### config.mk
export PLATFORM = ihp-sg13g2
export DESIGN_NAME = gray_frame_ctrl
export DESIGN_NICKNAME = d
export VERILOG_FILES = /design/src/rtl/gray_pkg.sv /design/src/rtl/gray_pipe_track.sv /design/src/rtl/gray_frame_ctrl.sv
export SDC_FILE = /design/constraint.sdc
export NUM_CORES = 1
export LEC_CHECK = 0
export ABC_AREA = 1
export BUFFER_PORTS_ARGS = -buffer_cell sg13g2_buf_1
export CAP_MARGIN = 15
export CORE_MARGIN = 20
export CORE_UTILIZATION = 52
export DETAILED_ROUTE_END_ITERATION = 6
export PLACE_DENSITY = 0.9
export RECOVER_POWER = 50
export SYNTH_ARGS = -nofsm -noshare
export SYNTH_HDL_FRONTEND = slang
export SYNTH_SLANG_ARGS = --single-unit
### constraint.sdc
create_clock -name clk -period 2.19 [get_ports clk]
set_input_delay 0.3285 -clock clk [delete_from_list [all_inputs] [get_ports clk]]
set_output_delay 0.3285 -clock clk [all_outputs]
set_load 0.005 [all_outputs]
### src/rtl/gray_pkg.sv
// Shared definitions for the grayscale frame datapath: sequencer state
// encoding, converter rounding-mode codes and the ROM+converter latency.
package gray_pkg;

  typedef enum logic [1:0] {
    IDLE  = 2'd0,
    READ  = 2'd1,
    DRAIN = 2'd2,
    DONE  = 2'd3
  } state_t;

  localparam logic [1:0] MODE_UP   = 2'b00;
  localparam logic [1:0] MODE_DOWN = 2'b01;
  localparam logic [1:0] MODE_EVEN = 2'b10;

  // ROM registers the pixel, then the converter registers the gray value.
  localparam int unsigned PIPE_LAT = 2;

endpackage

### src/rtl/gray_pipe_track.sv
// Valid/address delay line that follows each ROM read through the
// ROM+converter pipeline so the write into the frame RAM lines up with
// the converter output. A synchronous flush drops all in-flight valids.
module gray_pipe_track #(
  parameter int unsigned ADDR_W = 14,
  parameter int unsigned DEPTH  = 2
) (
  input  logic              clk,
  input  logic              rst_n,
  input  logic              flush,
  input  logic              in_valid,
  input  logic [ADDR_W-1:0] in_addr,
  output logic              out_valid,
  output logic [ADDR_W-1:0] out_addr
);

  logic [DEPTH-1:0]  valid_q;
  logic [ADDR_W-1:0] addr_q [DEPTH];

  // Shift {valid, addr} one stage per cycle; flush clears every valid bit.
  always_ff @(posedge clk or negedge rst_n) begin
    if (!rst_n) begin
      valid_q <= '0;
      for (int unsigned i = 0; i < DEPTH; i++) begin
        addr_q[i] <= '0;
      end
    end else begin
      valid_q[0] <= in_valid & ~flush;
      addr_q[0]  <= in_addr;
      for (int unsigned i = 1; i < DEPTH; i++) begin
        valid_q[i] <= valid_q[i-1] & ~flush;
        addr_q[i]  <= addr_q[i-1];
      end
    end
  end

  assign out_valid = valid_q[DEPTH-1];
  assign out_addr  = addr_q[DEPTH-1];

endmodule

### src/rtl/gray_frame_ctrl.sv
// Frame sequencer for the ROM -> grayscale -> RAM datapath. Sweeps the
// pixel addresses, holds the rounding mode for the frame and issues
// pipeline-aligned RAM writes.
// Optional feature: define GRAY_CHECKSUM_EN to add the checksum output,
// a running sum of every gray value written to the frame RAM.
module gray_frame_ctrl
  import gray_pkg::*;
#(
  parameter int unsigned NUM_PIXELS = 16384,
  parameter int unsigned ADDR_W     = 14
) (
  input  logic                clk,
  input  logic                rst_n,
  input  logic                start,
  input  logic                abort,
  input  logic [1:0]          mode_in,
  input  logic [7:0]          gray_in,
  output logic                rom_en,
  output logic [ADDR_W-1:0]   rom_addr,
  output logic [1:0]          gray_mode,
  output logic                ram_we,
  output logic [ADDR_W-1:0]   ram_addr,
  output logic [7:0]          ram_wdata,
  output logic                busy,
  output logic                done
`ifdef GRAY_CHECKSUM_EN
  ,
  output logic [ADDR_W+7:0]   checksum
`endif
);

  localparam logic [ADDR_W-1:0] LAST_ADDR = ADDR_W'(NUM_PIXELS - 1);

  state_t            state_q, state_d;
  logic [ADDR_W-1:0] cnt_d;
  logic              drain_q, drain_d;
  logic [1:0]        mode_d;
  logic              rom_en_d, busy_d, done_d;
  logic              accept;

  assign accept = (state_q == IDLE) && start && !abort;

  // Next-state, counter and next-output decode; outputs are registered
  // from the next-state values so every control output comes off a flop.
  always_comb begin
    state_d = state_q;
    cnt_d   = rom_addr;
    drain_d = drain_q;
    mode_d  = gray_mode;
    unique case (state_q)
      IDLE: begin
        if (accept) begin
          state_d = READ;
          cnt_d   = '0;
          mode_d  = mode_in;
        end
      end
      READ: begin
        if (rom_addr == LAST_ADDR) begin
          state_d = DRAIN;
          drain_d = 1'b0;
        end else begin
          cnt_d = rom_addr + 1'b1;
        end
      end
      DRAIN: begin
        if (drain_q) state_d = DONE;
        else         drain_d = 1'b1;
      end
      DONE:    state_d = IDLE;
      default: state_d = IDLE;
    endcase
    if (abort && (state_q != IDLE)) begin
      state_d = IDLE;
      cnt_d   = rom_addr;
    end
    rom_en_d = (state_d == READ);
    busy_d   = (state_d == READ) || (state_d == DRAIN);
    done_d   = (state_d == DONE);
  end

  // State and registered control outputs.
  always_ff @(posedge clk or negedge rst_n) begin
    if (!rst_n) begin
      state_q   <= IDLE;
      drain_q   <= 1'b0;
      rom_addr  <= '0;
      gray_mode <= '0;
      rom_en    <= 1'b0;
      busy      <= 1'b0;
      done      <= 1'b0;
    end else begin
      state_q   <= state_d;
      drain_q   <= drain_d;
      rom_addr  <= cnt_d;
      gray_mode <= mode_d;
      rom_en    <= rom_en_d;
      busy      <= busy_d;
      done      <= done_d;
    end
  end

  gray_pipe_track #(
    .ADDR_W (ADDR_W),
    .DEPTH  (PIPE_LAT)
  ) u_pipe (
    .clk       (clk),
    .rst_n     (rst_n),
    .flush     (abort),
    .in_valid  (rom_en),
    .in_addr   (rom_addr),
    .out_valid (ram_we),
    .out_addr  (ram_addr)
  );

  assign ram_wdata = gray_in;

`ifdef GRAY_CHECKSUM_EN
  // Sum of written gray values; cleared on an accepted start, held otherwise.
  always_ff @(posedge clk or negedge rst_n) begin
    if (!rst_n) begin
      checksum <= '0;
    end else if (accept) begin
      checksum <= '0;
    end else if (ram_we) begin
      checksum <= checksum + (ADDR_W+8)'(ram_wdata);
    end
  end
`endif

endmodule

### Yosys cells after proc, flatten, opt, wreduce, memory -nomap -nowiden

Index checks and enable logic that the tools add are counted.

* bits of input ports: 14
* flip-flop bits (word level): 52

* mux-type cells: 10
* reduce and logical (&&, ||, !) cells: 12
* add/sub/neg operators: 1
* bitwise operators: 4
* equal/unequal tests: 10

Operators with widths (number)
* 14-bit 2-to-1 mux: 2
* 14-bit one-hot mux with 2 select lines: 1
* 14-bit by 1-bit adder with 14-bit output, second input constant: 1
* 14-bit equality test, second input constant: 1
* 2-bit equality test, second input constant: 4
* 2-bit 2-to-1 mux: 4
* 2-bit one-hot mux with 4 select lines: 1
* 2-bit inequality test, second input constant: 3
* 2-bit nonzero test: 3
* 2-bit by 1-bit equality test with 1-bit output, second input constant: 2
* 2-bit AND reduction: 2
* 4-bit AND reduction: 1
* 1-bit logical AND: 3
* 1-bit AND: 2
* 2-bit logical NOT: 1
* 1-bit inverter: 2
* 1-bit one-hot mux with 2 select lines: 1
* 1-bit logical NOT: 1
* 1-bit logical OR: 1
* 1-bit 2-to-1 mux: 1

### Depth between registers and ports, before layout

Gate-level depths: netlist of the first run.

* depth in word-level cells: 8
* gate-level depth with buffers: 13
* gate-level depth less buffers: 12

### Hierarchy

A second synthesis of the first run with hierarchy kept.

* cell total of the unflattened synthesis: 203
* area, all modules: 3819.3 um^2

Modules (own cells, without submodules)
* gray_frame_ctrl: area an instance 2211.8 um^2, cells each 155, seq. area each 1077.8 um^2, times used 1
* gray_pipe_track: area an instance 1607.6 um^2, cells each 48, seq. area each 1469.7 um^2, times used 1

### Least setup slack after synthesis of the first run

No wires, ideal clock.

* path type: reg-to-reg
* start: reg rom_addr[0]
* end: reg rom_addr[13]
* data arrival time: 1.431 ns
* setup slack: 0.641 ns
* buffers on the path: 1
* setup time: 0.119 ns
* stages on the path, launching flop included: 14
* cell sequence: dfrbpq_1 -> nand2_2 -> nor3_2 -> nand4_1 -> nor3_2 -> nand3_1 -> nor3_2 -> nand3_1 -> nand2_1 -> nand2_2 -> nand2_2 -> buf_8 -> nand2_2 -> nand2_1

* cells in the longest elaborated chain, start to end: 3
* elaborated cells on any way between the ends: 6
* classes of those cells: add/sub (1); eq/ne (2); mux (2); reduce/logical (1)

RTL lines
* start: declaration: RTL line gray_frame_ctrl.sv:19 `output logic [ADDR_W-1:0] rom_addr,`
* start signal: assignment: RTL line gray_frame_ctrl.sv:95 `rom_addr <= cnt_d;`
* 14-bit by 1-bit adder with 14-bit output or 14-bit equality test (tied branches): RTL line gray_frame_ctrl.sv:63, gray_frame_ctrl.sv:59
* 14-bit 2-to-1 mux or 2-bit inequality test (tied branches)
* 14-bit one-hot mux with 2 select lines or 4-bit AND reduction (tied branches)

Parallel ways exist; a longest one is shown, timed or not. The select of a mux whose other input is x is not followed.
A chain may end at the register's enable or synchronous reset.

### Worst setup path in the final report of the first run

* start: reg rom_addr[0]
* end: reg rom_addr[0]

Same word-level chain as after synthesis.

==> parameters.txt, run 1 <==
Parameter                              Value

Status
  Status    finished clean

Floorplan
  Tap cells    0
  Starting density of the core    0.564
  Die W    126 microns
  Core box area    6740 sq um
  I/O pins    56
  Number of standard-cell rows in the floorplan    21
  Total Die Area    15800 sq um
  Die height    126 microns

Yosys
  Proportion of netlist area held by the largest area contributor    0.670
  Synth cell types    18
  Number of flip-flops and latches in the synthesized netlist    52
  Synth cell count leaders    dfrbpq_1, buf_1, nand2_1, inv_1, nand3_1
  Synth top area cells    dfrbpq_1, buf_1, nand2_1, nand3_1, nor2_1
  Total number of yosys warnings    1
  Cell type contributing the most total cell area after synthesis    dfrbpq_1
  Synth Cell Area    3800 sq um
  Portion of the post-synthesis area used by sequential elements    0.670
  Number of nets in the synthesized netlist    215
  Predominant post-synthesis flop cell    dfrbpq_1
  Mean Syn Cell Area    18.9 sq um
  Syn Inst Count    201
  Cell with the most instances after synthesis    dfrbpq_1

Global route
  Global route overflow    0
  Antenna violations before repair    0
  Combined global-route utilization of all metal layers    0.0457
  Wire length of the first global-routing pass    7940 microns
  Number of global-route vias before repair    1319
  Maximum number of pins on one net before global-route repair    9

Power
  Sequential fraction of design power    0.720
  Internal Pwr Total    1.66 mW
  Share of power burned in the clock network    0.166
  Largest vdd supply drop    1.86 mV
  Power density relative to cell area    485 nW/um^2
  Net Sw Frac    0.176
  Overall power of the completed layout    2.02 mW
  Combinational share of power    0.114
  Net Switching    356 uW
  Leakage power    182 nW

Detailed routing
  Metal2 WL    2870 microns
  Overall routed net length    4890 microns
  Total number of vias    1294
  DRC violation count after routing    0
  First-pass iteration count of the detailed router    4
  Wire length on Metal4    50 microns
  Antenna-violating nets left    0
  Via count normalized by instance count    5.28
  Routed length per placed instance    19.9 microns
  Metal3 WL post-DR    1970 microns
  Initial DRC count    41

STA
  Unrepaired setup endpoints after global routing    false
  Clock skew after layout    0.00306 ns
  Final critical-path share of the clock period    0.876
  Post-layout worst setup margin    0.272 ns
  Slew Viols, Final    0
  Maximum frequency from static timing analysis    521 MHz
  Hold violation total from the final report    0
  Number of max-fanout violations in the final report    0
  Actual slew at the worst max-slew pin    0.220 ns
  Min Hold Slack    0.196 ns
  Max-Slew Margin vs Limit    0.912
  Crit path time final    1.92 ns
  Setup TNS after final layout    0 ns
  Final number of setup-violating endpoints    0

CTS
  Max Root-Sink Buffers    2
  CTS clock-pin slew for the worst setup and hold paths    0.05 ns
  Root buf cell    buf_4
  Hold-fix buffers, CTS    0
  TritonCTS clock tree    done
  Clock H-tree levels    3
  CTS buffer count    9
  Insertion delay of the later-clocked pin in the worst-skew pair    0.22 ns
  Resized Gates After CTS    0
  CTS Sinks    52
  Number of post-CTS setup repair buffers    0

Critical path
  Critical setup path kind    reg -> reg
  Worst-case register-to-register setup slack    0.27 ns
  Largest driver fanout on the critical path    8
  Worst EP required    2.29 ns
  Worst EP arrival    2.02 ns
  Worst Setup End Kind    flip-flop
  Capture instance of the worst register-to-register path    rom_addr[0]$_DFFE_PN0P_
  Worst-case reg-to-reg path depth    13
  Startpoint of the worst-slack reg-to-reg timing path    rom_addr[0]$_DFFE_PN0P_
  Startpoint Class    flip-flop

Placement
  Placed instance area    4010 sq um
  Quantity of I/O buffers inserted on ports    39
  Routability Congestion    0.486
  Worst slack, placed    0.311 ns
  Estimated wirelength of the detail-placed design    3980 microns

Final layout
  Synth-to-layout area growth    9.45%
  Layout filler cell count    327
  Layout Cell Area excl Fill    4160 sq um
  Layout cell share with drive strength beyond 1    0.106
  # nets final    257
  Antenna Cells    0

Hold path
  Hold Path Class    reg -> reg
  WHS Endpoint    u_pipe.out_addr[9]$_DFF_PN0_
  Hold wc startpoint    u_pipe.addr_q[23]$_DFF_PN0_
  Hold-critical path depth    0

Run
  Number of max-cap violations    0
-- layout make-up --
class,instances,area [sq um],share of cell area
clock buffers,9,131,0.0314
clock inverters,4,21.8,0.00523
flip-flops and latches,52,2550,0.612
multi-input cells,101,927,0.223
repair buffers,57,414,0.0994
inverters,22,120,0.0288
-- worst max-delay path: stages (launching register included) --
cell and delay, ns:
dfrbpq_1 0.24, nand2_2 0.09, nor3_2 0.15, nand4_1 0.19, nor3_2 0.15, nand3_1 0.15, nor3_2 0.12, nand3_1 0.12
nand2_1 0.06, nand2_2 0.09, nand2_2 0.12, buf_1 0.19, nand2_1 0.08, nand2_1 0.05
-- power groups by stage --
stage / Clock, mW / Sequential (mW) / Combinational [mW]
after floorplan: 0 / 1.47 / 0.164
after global placement: 0 / 1.47 / 0.228
after detailed placement: 0 / 1.47 / 0.235
after CTS: 0.344 / 1.45 / 0.236
after global routing: 0.380 / 1.46 / 0.262
final: 0.335 / 1.45 / 0.231
-- metal layers --
| layer | vias to the layer above | global-route usage | share of wire |
|---|---|---|---|
| Metal2 | 526 | 0.123 | 0.59 |
| Metal5 | - | 0 | 0 |
| Metal4 | 0 | 0.000299 | 0.010 |
| Metal1 | 752 | - | - |
| Metal3 | 16 | 0.0664 | 0.40 |
-- cell families (layout without fill, tap and decap cells) --
family | after synthesis | count (layout) | synth area share
flops | 52 | 52 | 0.670
simple gates | 94 | 94 | 0.220
buf+inv | 48 | 92 | 0.0859
compound gates | 5 | 5 | 0.0143
mux | 2 | 2 | 0.00955
-- per-stage QoR --
step,utilization,cells
after global routing,0.617,245
after global placement,0.594,232
final,0.617,245
after floorplan,-,201
after detailed placement,0.594,232
after CTS,0.617,245
-- cell usage in the layout (no fill, tap or decap), drive strengths merged --
cell and n:
nor2b 3, nor2 18, o21ai 1, nand4 2, a21o 1, nand2 35
nor3 17, mux2 2, dfrbpq 52, a21oi 3, nand3 19, inv 26
buf 66
-- registers in the layout (all words and copies together), names as in the netlist --
signal           cells
state_q              2
drain_q              1
u_pipe.valid_q       2
rom_addr            14
busy                 1
u_pipe.out_addr     14
rom_en               1
gray_mode            2
done                 1
u_pipe.addr_q       14
-- worst max path at each step --
| stage | from | cells after the start | endpoint | slack, ns |
|---|---|---|---|---|
| 6_report | rom_addr[0]$_DFFE_PN0P_ | 13 | rom_addr[0]$_DFFE_PN0P_ | 0.27 |
| 4_1_cts | rom_addr[0]$_DFFE_PN0P_ | 13 | rom_addr[0]$_DFFE_PN0P_ | 0.29 |
| 3_5_place_dp | rom_addr[0]$_DFFE_PN0P_ | 13 | rom_addr[0]$_DFFE_PN0P_ | 0.31 |
| 3_3_place_gp | rom_addr[0]$_DFFE_PN0P_ | 13 | rom_addr[0]$_DFFE_PN0P_ | 0.44 |
| 5_1_grt | rom_addr[0]$_DFFE_PN0P_ | 13 | rom_addr[0]$_DFFE_PN0P_ | 0.03 |
| 2_1_floorplan | rom_addr[0]$_DFFE_PN0P_ | 13 | rom_addr[13]$_DFFE_PN0P_ | 0.64 |
No activity file was read; power rests on OpenSTA's default activity.
==> run 2: changes to the inputs <==
Settings changed: ABC_AREA 1 to default.
==> run 2 against run 1 <==
  * First-iteration DRC count rose to 2.8 times the previous value
  * Flip-flop and latch count unchanged
  * Register-to-register slack improved by 0.48 ns
  * Area after synthesis up 0.14%
  * Clock power grew 3%
  * Maximum frequency is 33% higher
  * Clock skew barely moved
  * Non-clock buffer count down 4
  * Critical path depth is 8 lower
  * Synthesized cell count is 6.0% lower
  * Power decreased by 2.9%
  * Global-route usage increased by 0.90 points
  * Highest routed layer unchanged
  * Largest power group unchanged
==> parameters.txt, run 2 <==
Parameter                              Value

Yosys
  Number of flip-flops and latches in the synthesized netlist    52 (unchanged)
  Cell type contributing the most total cell area after synthesis    dfrbpq_1
  Predominant post-synthesis flop cell    dfrbpq_1
  Synth cell count leaders    dfrbpq_1, buf_1, nand3_1, inv_1, o21ai_1
  Cell with the most instances after synthesis    dfrbpq_1
  Mean Syn Cell Area    20.1 sq um (+6.5%)
  Portion of the post-synthesis area used by sequential elements    0.669 (-0.000925)
  Total number of yosys warnings    1 (unchanged)
  Syn Inst Count    189 (-6.0%)
  Synth cell types    23 (+5)
  Proportion of netlist area held by the largest area contributor    0.669 (-0.000925)
  Number of nets in the synthesized netlist    203 (-5.6%)
  Synth Cell Area    3810 sq um (+0.14%)
  Synth top area cells    dfrbpq_1, buf_1, nand3_1, mux2_1, o21ai_1

Floorplan
  Tap cells    0 (unchanged)
  Total Die Area    15800 sq um (about the same)
  Starting density of the core    0.564 (+0.000807)
  Number of standard-cell rows in the floorplan    21 (unchanged)
  Core box area    6740 sq um (unchanged)
  Die height    126 microns (about the same)
  Die W    126 microns (about the same)
  I/O pins    56 (unchanged)

CTS
  Max Root-Sink Buffers    2 (unchanged)
  CTS Sinks    52 (unchanged)
  Root buf cell    buf_4
  Resized Gates After CTS    0 (unchanged)
  CTS clock-pin slew for the worst setup and hold paths    0.05 ns (about the same)
  Clock H-tree levels    3 (unchanged)
  CTS buffer count    9 (unchanged)
  Hold-fix buffers, CTS    0 (unchanged)
  Insertion delay of the later-clocked pin in the worst-skew pair    0.23 ns (about the same)
  Number of post-CTS setup repair buffers    0 (unchanged)
  TritonCTS clock tree    done

Detailed routing
  Overall routed net length    6040 microns (+24%)
  Routed length per placed instance    26.6 microns (+33%)
  DRC violation count after routing    0 (unchanged)
  Initial DRC count    115 (+180%)
  First-pass iteration count of the detailed router    4 (unchanged)
  Antenna-violating nets left    0 (unchanged)
  Via count normalized by instance count    6.55 (+24%)
  Total number of vias    1487 (+15%)

Power
  Net Sw Frac    0.160 (-0.0160)
  Net Switching    314 uW (-12%)
  Largest vdd supply drop    1.77 mV (-4.4%)
  Internal Pwr Total    1.65 mW (-1.1%)
  Leakage power    184 nW (+1.2%)
  Share of power burned in the clock network    0.177 (+0.011)
  Power density relative to cell area    474 nW/um^2 (-2.4%)
  Sequential fraction of design power    0.753 (+0.033)
  Combinational share of power    0.070 (-0.044)

Final layout
  Antenna Cells    0 (unchanged)
  Synth-to-layout area growth    8.67%
  Commonest cells after routing, fill and taps aside    buf_1, dfrbpq_1, inv_1, nand3_1, o21ai_1
  Layout cell share with drive strength beyond 1    0.0529 (-0.0533)
  # nets final    239 (-7.0%)
  Layout filler cell count    337 (+3.1%)
  Most common cell after layout, fill and taps aside    buf_1
  Util after Layout    0.613 (-0.00350)

STA
  Crit path time final    1.44 ns (-0.481 ns)
  Min Hold Slack    0.196 ns (+0.000402 ns)
  Number of max-fanout violations in the final report    0 (unchanged)
  Slew Viols, Final    0 (unchanged)
  Unrepaired setup endpoints after global routing    false
  Max-Slew Margin vs Limit    0.847 (-0.0653)
  Maximum frequency from static timing analysis    696 MHz (+33%)
  Setup TNS after final layout    0 ns (unchanged)
  Actual slew at the worst max-slew pin    0.384 ns (+0.164 ns)
  Clock skew after layout    0.00342 ns (+0.000367 ns)
  Post-layout worst setup margin    0.753 ns (+0.481 ns)
  Hold violation total from the final report    0 (unchanged)
  Final critical-path share of the clock period    0.656 (-0.220)
  Final number of setup-violating endpoints    0 (unchanged)

Critical path
  Startpoint of the worst-slack reg-to-reg timing path    rom_addr[1]$_DFFE_PN0P_
  Largest driver fanout on the critical path    8 (unchanged)
  Worst Setup End Kind    flip-flop
  Worst-case reg-to-reg path depth    5 (-8)
  Worst EP required    2.28 ns (about the same)
  Setup crit start    rom_addr[1]$_DFFE_PN0P_
  Startpoint Class    flip-flop
  Critical setup path kind    reg -> reg
  Worst EP arrival    1.53 ns (-0.49 ns)

Global route
  Combined global-route utilization of all metal layers    0.0547 (+0.00904)
  Wire length of the first global-routing pass    9450 microns (+19%)
  Number of global-route vias before repair    1390 (+5.4%)
  Maximum number of pins on one net before global-route repair    9 (unchanged)
  Antenna violations before repair    0 (unchanged)
  Global route overflow    0 (unchanged)

Placement
  Estimated wirelength of the detail-placed design    4480 microns (+12%)
  Quantity of I/O buffers inserted on ports    39 (unchanged)
  Worst slack, placed    0.788 ns (+0.477 ns)
  Routability Congestion    0.488 (+0.41%)

Hold path
  Hold wc startpoint    u_pipe.addr_q[23]$_DFF_PN0_
  Hold-critical path depth    0 (unchanged)
  Hold Path Class    reg -> reg

Status
  Status    finished clean

Run
  Number of max-cap violations    0 (unchanged)
-- run 2: cell types whose count changed after synthesis, sizes merged, moves of 5 or more --
cell,delta
a22oi,+5
inv,-10
nand2,-32
nand2b,+5
nand4,+6
nor2,-8
nor3,-10
o21ai,+11
-- run 2: worst max-delay path, stage by stage, from the launching register on --
cell and delay, ns:
dfrbpq_1 0.25, nand4_1 0.36, nor4_2 0.32, buf_1 0.20, nor2_2 0.08, a22oi_1 0.10
-- run 2: worst paths after layout --
path | to | slack (ns)
min | u_pipe.out_addr[9]$_DFF_PN0_ | 0.20
max | rom_addr[2]$_DFFE_PN0P_ | 0.75
min in group asynchronous | rom_en$_DFF_PN0_ | 0.41
max in group asynchronous | u_pipe.addr_q[18]$_DFF_PN0_ | 1.24
max reg2reg | rom_addr[2]$_DFFE_PN0P_ | 0.75
min reg2reg | u_pipe.out_addr[9]$_DFF_PN0_ | 0.20
-- run 2: cell families (layout without fill, tap and decap cells) --
logic type | count (synthesis) | count (layout) | share of synthesized area
multiplexers | 6 | 6 | 0.0286
flip-flops | 52 | 52 | 0.669
AO/OA/AOI/OAI | 25 | 25 | 0.0629
buffers and inverters | 40 | 78 | 0.0715
AND/OR/NAND/NOR | 66 | 66 | 0.168
-- run 2: power groups by stage --
stage          combinational (mW)  sequential (mW)  clock [mW]
6_report                    0.137             1.48       0.346
5_1_grt                     0.155             1.48       0.389
4_1_cts                     0.143             1.48       0.360
3_5_place_dp                0.141             1.50           0
3_3_place_gp                0.137             1.49           0
2_1_floorplan              0.0751             1.48           0
-- run 2: layout make-up --
type	instances	area, sq um	share of cell area
multi-input cells	97	987	0.239
flip-flops and latches	52	2550	0.616
clock buffers	9	131	0.0316
inverters	12	65.3	0.0158
repair buffers	53	385	0.0930
clock inverters	4	21.8	0.00526
-- run 2: per-layer routing --
layer,global-route usage,routed length [microns],up-vias,share of wire
Metal5,0,0,-,0
Metal4,0.00119,203,0,0.034
Metal3,0.0789,2590,49,0.43
Metal2,0.148,3240,690,0.54
Metal1,-,-,748,-
-- run 2: stage by stage --
step | std cells | power (mW) | instance area [sq um]
3_3_place_gp | 214 | 1.63 | 3980
6_report | 227 | 1.96 | 4140
3_5_place_dp | 214 | 1.64 | 3980
2_1_floorplan | 189 | 1.56 | 3810
5_1_grt | 227 | 2.03 | 4140
4_1_cts | 227 | 1.98 | 4140
==> run 3: changes to the inputs <==
Settings changed: CORE_UTILIZATION 52 to 47, PLACE_DENSITY 0.9 to 0.86.
Clock period 2.19 ns to 1.25 ns, I/O delays scaled along.
==> run 3 against run 2 <==
  * Sequential share of layout area shrank 1.6 points
  * Clock skew grew 0.0040 ns
  * Worst setup slack lost 0.65 ns
  * Highest routed layer is now Metal5
  * Hold slack lost 0.045 ns
  * Wire length grew 4.7%
  * Die area grew 7.2%
  * Power grew 76%
  * Maximum frequency grew 25%
==> parameters.txt, run 3 (synthesis results as in run 2) <==
Parameter                              Value

STA
  Post-layout worst setup margin    0.103 ns (-0.650 ns)
  Final number of setup-violating endpoints    0 (unchanged)
  Slew Viols, Final    0 (unchanged)
  Clock skew after layout    0.00744 ns (+0.00402 ns)
  Maximum frequency from static timing analysis    872 MHz (+25%)
  Actual slew at the worst max-slew pin    0.317 ns (-0.0672 ns)
  Unrepaired setup endpoints after global routing    false
  Crit path time final    1.15 ns (-0.290 ns)
  Hold violation total from the final report    0 (unchanged)
  Min Hold Slack    0.152 ns (-0.0448 ns)
  Final critical-path share of the clock period    0.918 (+0.262)
  Number of max-fanout violations in the final report    0 (unchanged)
  Max-Slew Margin vs Limit    0.874 (+0.0268)
  Setup TNS after final layout    0 ns (unchanged)

Power
  Largest vdd supply drop    4.23 mV (+140%)
  Net Switching    553 uW (+76%)
  Leakage power    244 nW (+32%)
  Internal Pwr Total    2.90 mW (+76%)
  Share of power burned in the clock network    0.176 (about the same)
  Power density relative to cell area    812 nW/um^2 (+71%)
  Sequential fraction of design power    0.743 (-0.010)
  Net Sw Frac    0.160 (about the same)
  Combinational share of power    0.081 (+0.011)

Floorplan
  Number of standard-cell rows in the floorplan    23 (+9.5%)
  Die height    130 microns (+3.5%)
  I/O pins    56 (unchanged)
  Total Die Area    16900 sq um (+7.2%)
  Core box area    7800 sq um (+16%)
  Die W    130 microns (+3.5%)
  Starting density of the core    0.488 (-0.0766)
  Tap cells    0 (unchanged)

Critical path
  Worst EP required    1.36 ns (-0.92 ns)
  Setup crit start    rom_addr[11]$_DFFE_PN0P_
  Largest driver fanout on the critical path    7 (-1)
  Startpoint of the worst-slack reg-to-reg timing path    rom_addr[11]$_DFFE_PN0P_
  Capture point of the worst path    rom_addr[3]$_DFFE_PN0P_
  Cell with the largest stage delay on the worst path    or4_1
  Top cell by count, worst path    nand4_1
  Worst-case register-to-register setup slack    0.10 ns (-0.65 ns)
  Crit path depth    4 (-1)
  Slowest stage delay, CP    0.31 ns (-0.05 ns)
  Worst Setup End Kind    flip-flop
  Ordered cell list for the critical path    nand4_1 > or4_1 > nand4_1 > mux2_1
  Startpoint Class    flip-flop
  Critical setup path kind    reg -> reg
  Worst EP arrival    1.26 ns (-0.27 ns)
  Worst-case reg-to-reg path depth    4 (-1)
  Number of buffer and inverter stages on the critical path    0 (-1)
  Critical path's top delay family    simple AND/OR/NAND/NOR gates
  Capture instance of the worst register-to-register path    rom_addr[3]$_DFFE_PN0P_

Final layout
  Layout cell share with drive strength beyond 1    0.0667 (+0.0138)
  Register area    2550 sq um (unchanged)
  Most common cell after layout, fill and taps aside    buf_1
  Antenna Cells    0 (unchanged)
  Multi-input combinational cell area    987 sq um (unchanged)
  Commonest cells after routing, fill and taps aside    buf_1, dfrbpq_1, inv_1, nand3_1, o21ai_1
  # nets final    252 (+5.4%)
  Util after Layout    0.545 (-0.0689)
  Cell Count, Final, Fillers Out    240 (+5.7%)
  Layout filler cell count    408 (+21%)
  Synth-to-layout area growth    11.6%

Run
  Number of max-cap violations    0 (unchanged)

CTS
  CTS clock-pin slew for the worst setup and hold paths    0.05 ns (about the same)
  CTS buffer count    9 (unchanged)
  Root buf cell    buf_4
  Resized Gates After CTS    0 (unchanged)
  TritonCTS clock tree    done
  Clock H-tree levels    3 (unchanged)
  CTS Sinks    52 (unchanged)
  Max Root-Sink Buffers    2 (unchanged)
  Insertion delay of the later-clocked pin in the worst-skew pair    0.23 ns (about the same)

Global route
  Number of global-route vias before repair    1447 (+4.1%)
  Global route overflow    0 (unchanged)
  Wire length of the first global-routing pass    9890 microns (+4.6%)
  Maximum number of pins on one net before global-route repair    9 (unchanged)
  Antenna violations before repair    0 (unchanged)
  Combined global-route utilization of all metal layers    0.0521 (-0.00261)

Detailed routing
  Total number of vias    1488 (+0.067%)
  DRC violation count after routing    0 (unchanged)
  Metal2 WL    3510 microns (+8.2%)
  Routed length per placed instance    26.3 microns (-0.97%)
  Wire length on Metal4    285 microns (+40%)
  Via count normalized by instance count    6.20 (-5.4%)
  First-pass iteration count of the detailed router    4 (unchanged)
  Antenna-violating nets left    0 (unchanged)
  Overall routed net length    6320 microns (+4.7%)
  Initial DRC count    117 (+1.7%)
  Metal3 WL post-DR    2520 microns (-2.6%)

Placement
  Routability Congestion    0.514 (+5.1%)
  Inst Count DP    226 (+5.6%)
  Worst slack, placed    0.0872 ns (-0.700 ns)
  Quantity of I/O buffers inserted on ports    39 (unchanged)
  Estimated wirelength of the detail-placed design    4850 microns (+8.3%)

Hold path
  Hold Path Class    in -> reg
  Hold-critical path depth    2 (+2)

Status
  Status    finished clean
==> run 3: cell types whose count changed in the layout (fill, tap and decap cells not counted) <==
| cell | change |
|---|---|
| buf_1 | +9 |
| buf_2 | +2 |
| buf_4 | +2 |
==> run 3: worst reg2reg max path, stage by stage, from the launching register on <==
cell      delay (ns)
dfrbpq_1        0.26
nand4_1         0.20
or4_1           0.31
nand4_1         0.09
mux2_1          0.17
==> run 3: repair_timing <==
| action | 4_1_cts | 5_1_grt |
|---|---|---|
| endpoints found under the setup margin | 0 | 1 |
| hold buffers | 0 | 0 |
| setup buffers | 0 | 1 |
==> run 3: worst min-delay path by stage <==
stage	from	to
floorplan	u_pipe.addr_q[14]$_DFF_PN0_	u_pipe.out_addr[0]$_DFF_PN0_
finish	mode_in[0]	gray_mode[0]$_DFFE_PN0P_
CTS	mode_in[0]	gray_mode[0]$_DFFE_PN0P_
detailed placement	u_pipe.addr_q[18]$_DFF_PN0_	u_pipe.out_addr[4]$_DFF_PN0_
global placement	u_pipe.addr_q[23]$_DFF_PN0_	u_pipe.out_addr[9]$_DFF_PN0_
global route	mode_in[0]	gray_mode[0]$_DFFE_PN0P_
==> run 3: power by group through the flow <==
stage	Sequential [mW]	Clock, mW	Combinational, mW
after floorplan	2.60	0	0.132
after global placement	2.59	0	0.284
after detailed placement	2.60	0	0.292
after CTS	2.56	0.625	0.293
after global routing	2.57	0.684	0.316
final	2.56	0.607	0.281
==> run 3: cell type report <==
| class | instances | area share |
|---|---|---|
| clock inverters | 4 | 0.00512 |
| clock buffers | 9 | 0.0307 |
| multi-input cells | 97 | 0.232 |
| flip-flops and latches | 52 | 0.599 |
| inverters | 12 | 0.0154 |
| repair buffers | 66 | 0.117 |
==> run 3: per-layer routing <==
| layer | part of all wire | global-route usage |
|---|---|---|
| Metal4 | 0.045 | 0.00305 |
| Metal3 | 0.40 | 0.0699 |
| Metal2 | 0.55 | 0.146 |
| Metal5 | 0.00032 | 0 |
==> run 3: per-stage QoR <==
step                      power, mW  cell area (sq um)
after floorplan                2.73               3810
final                          3.45               4250
after global placement         2.88               4100
after CTS                      3.48               4260
after detailed placement       2.89               4100
after global routing           3.57               4250
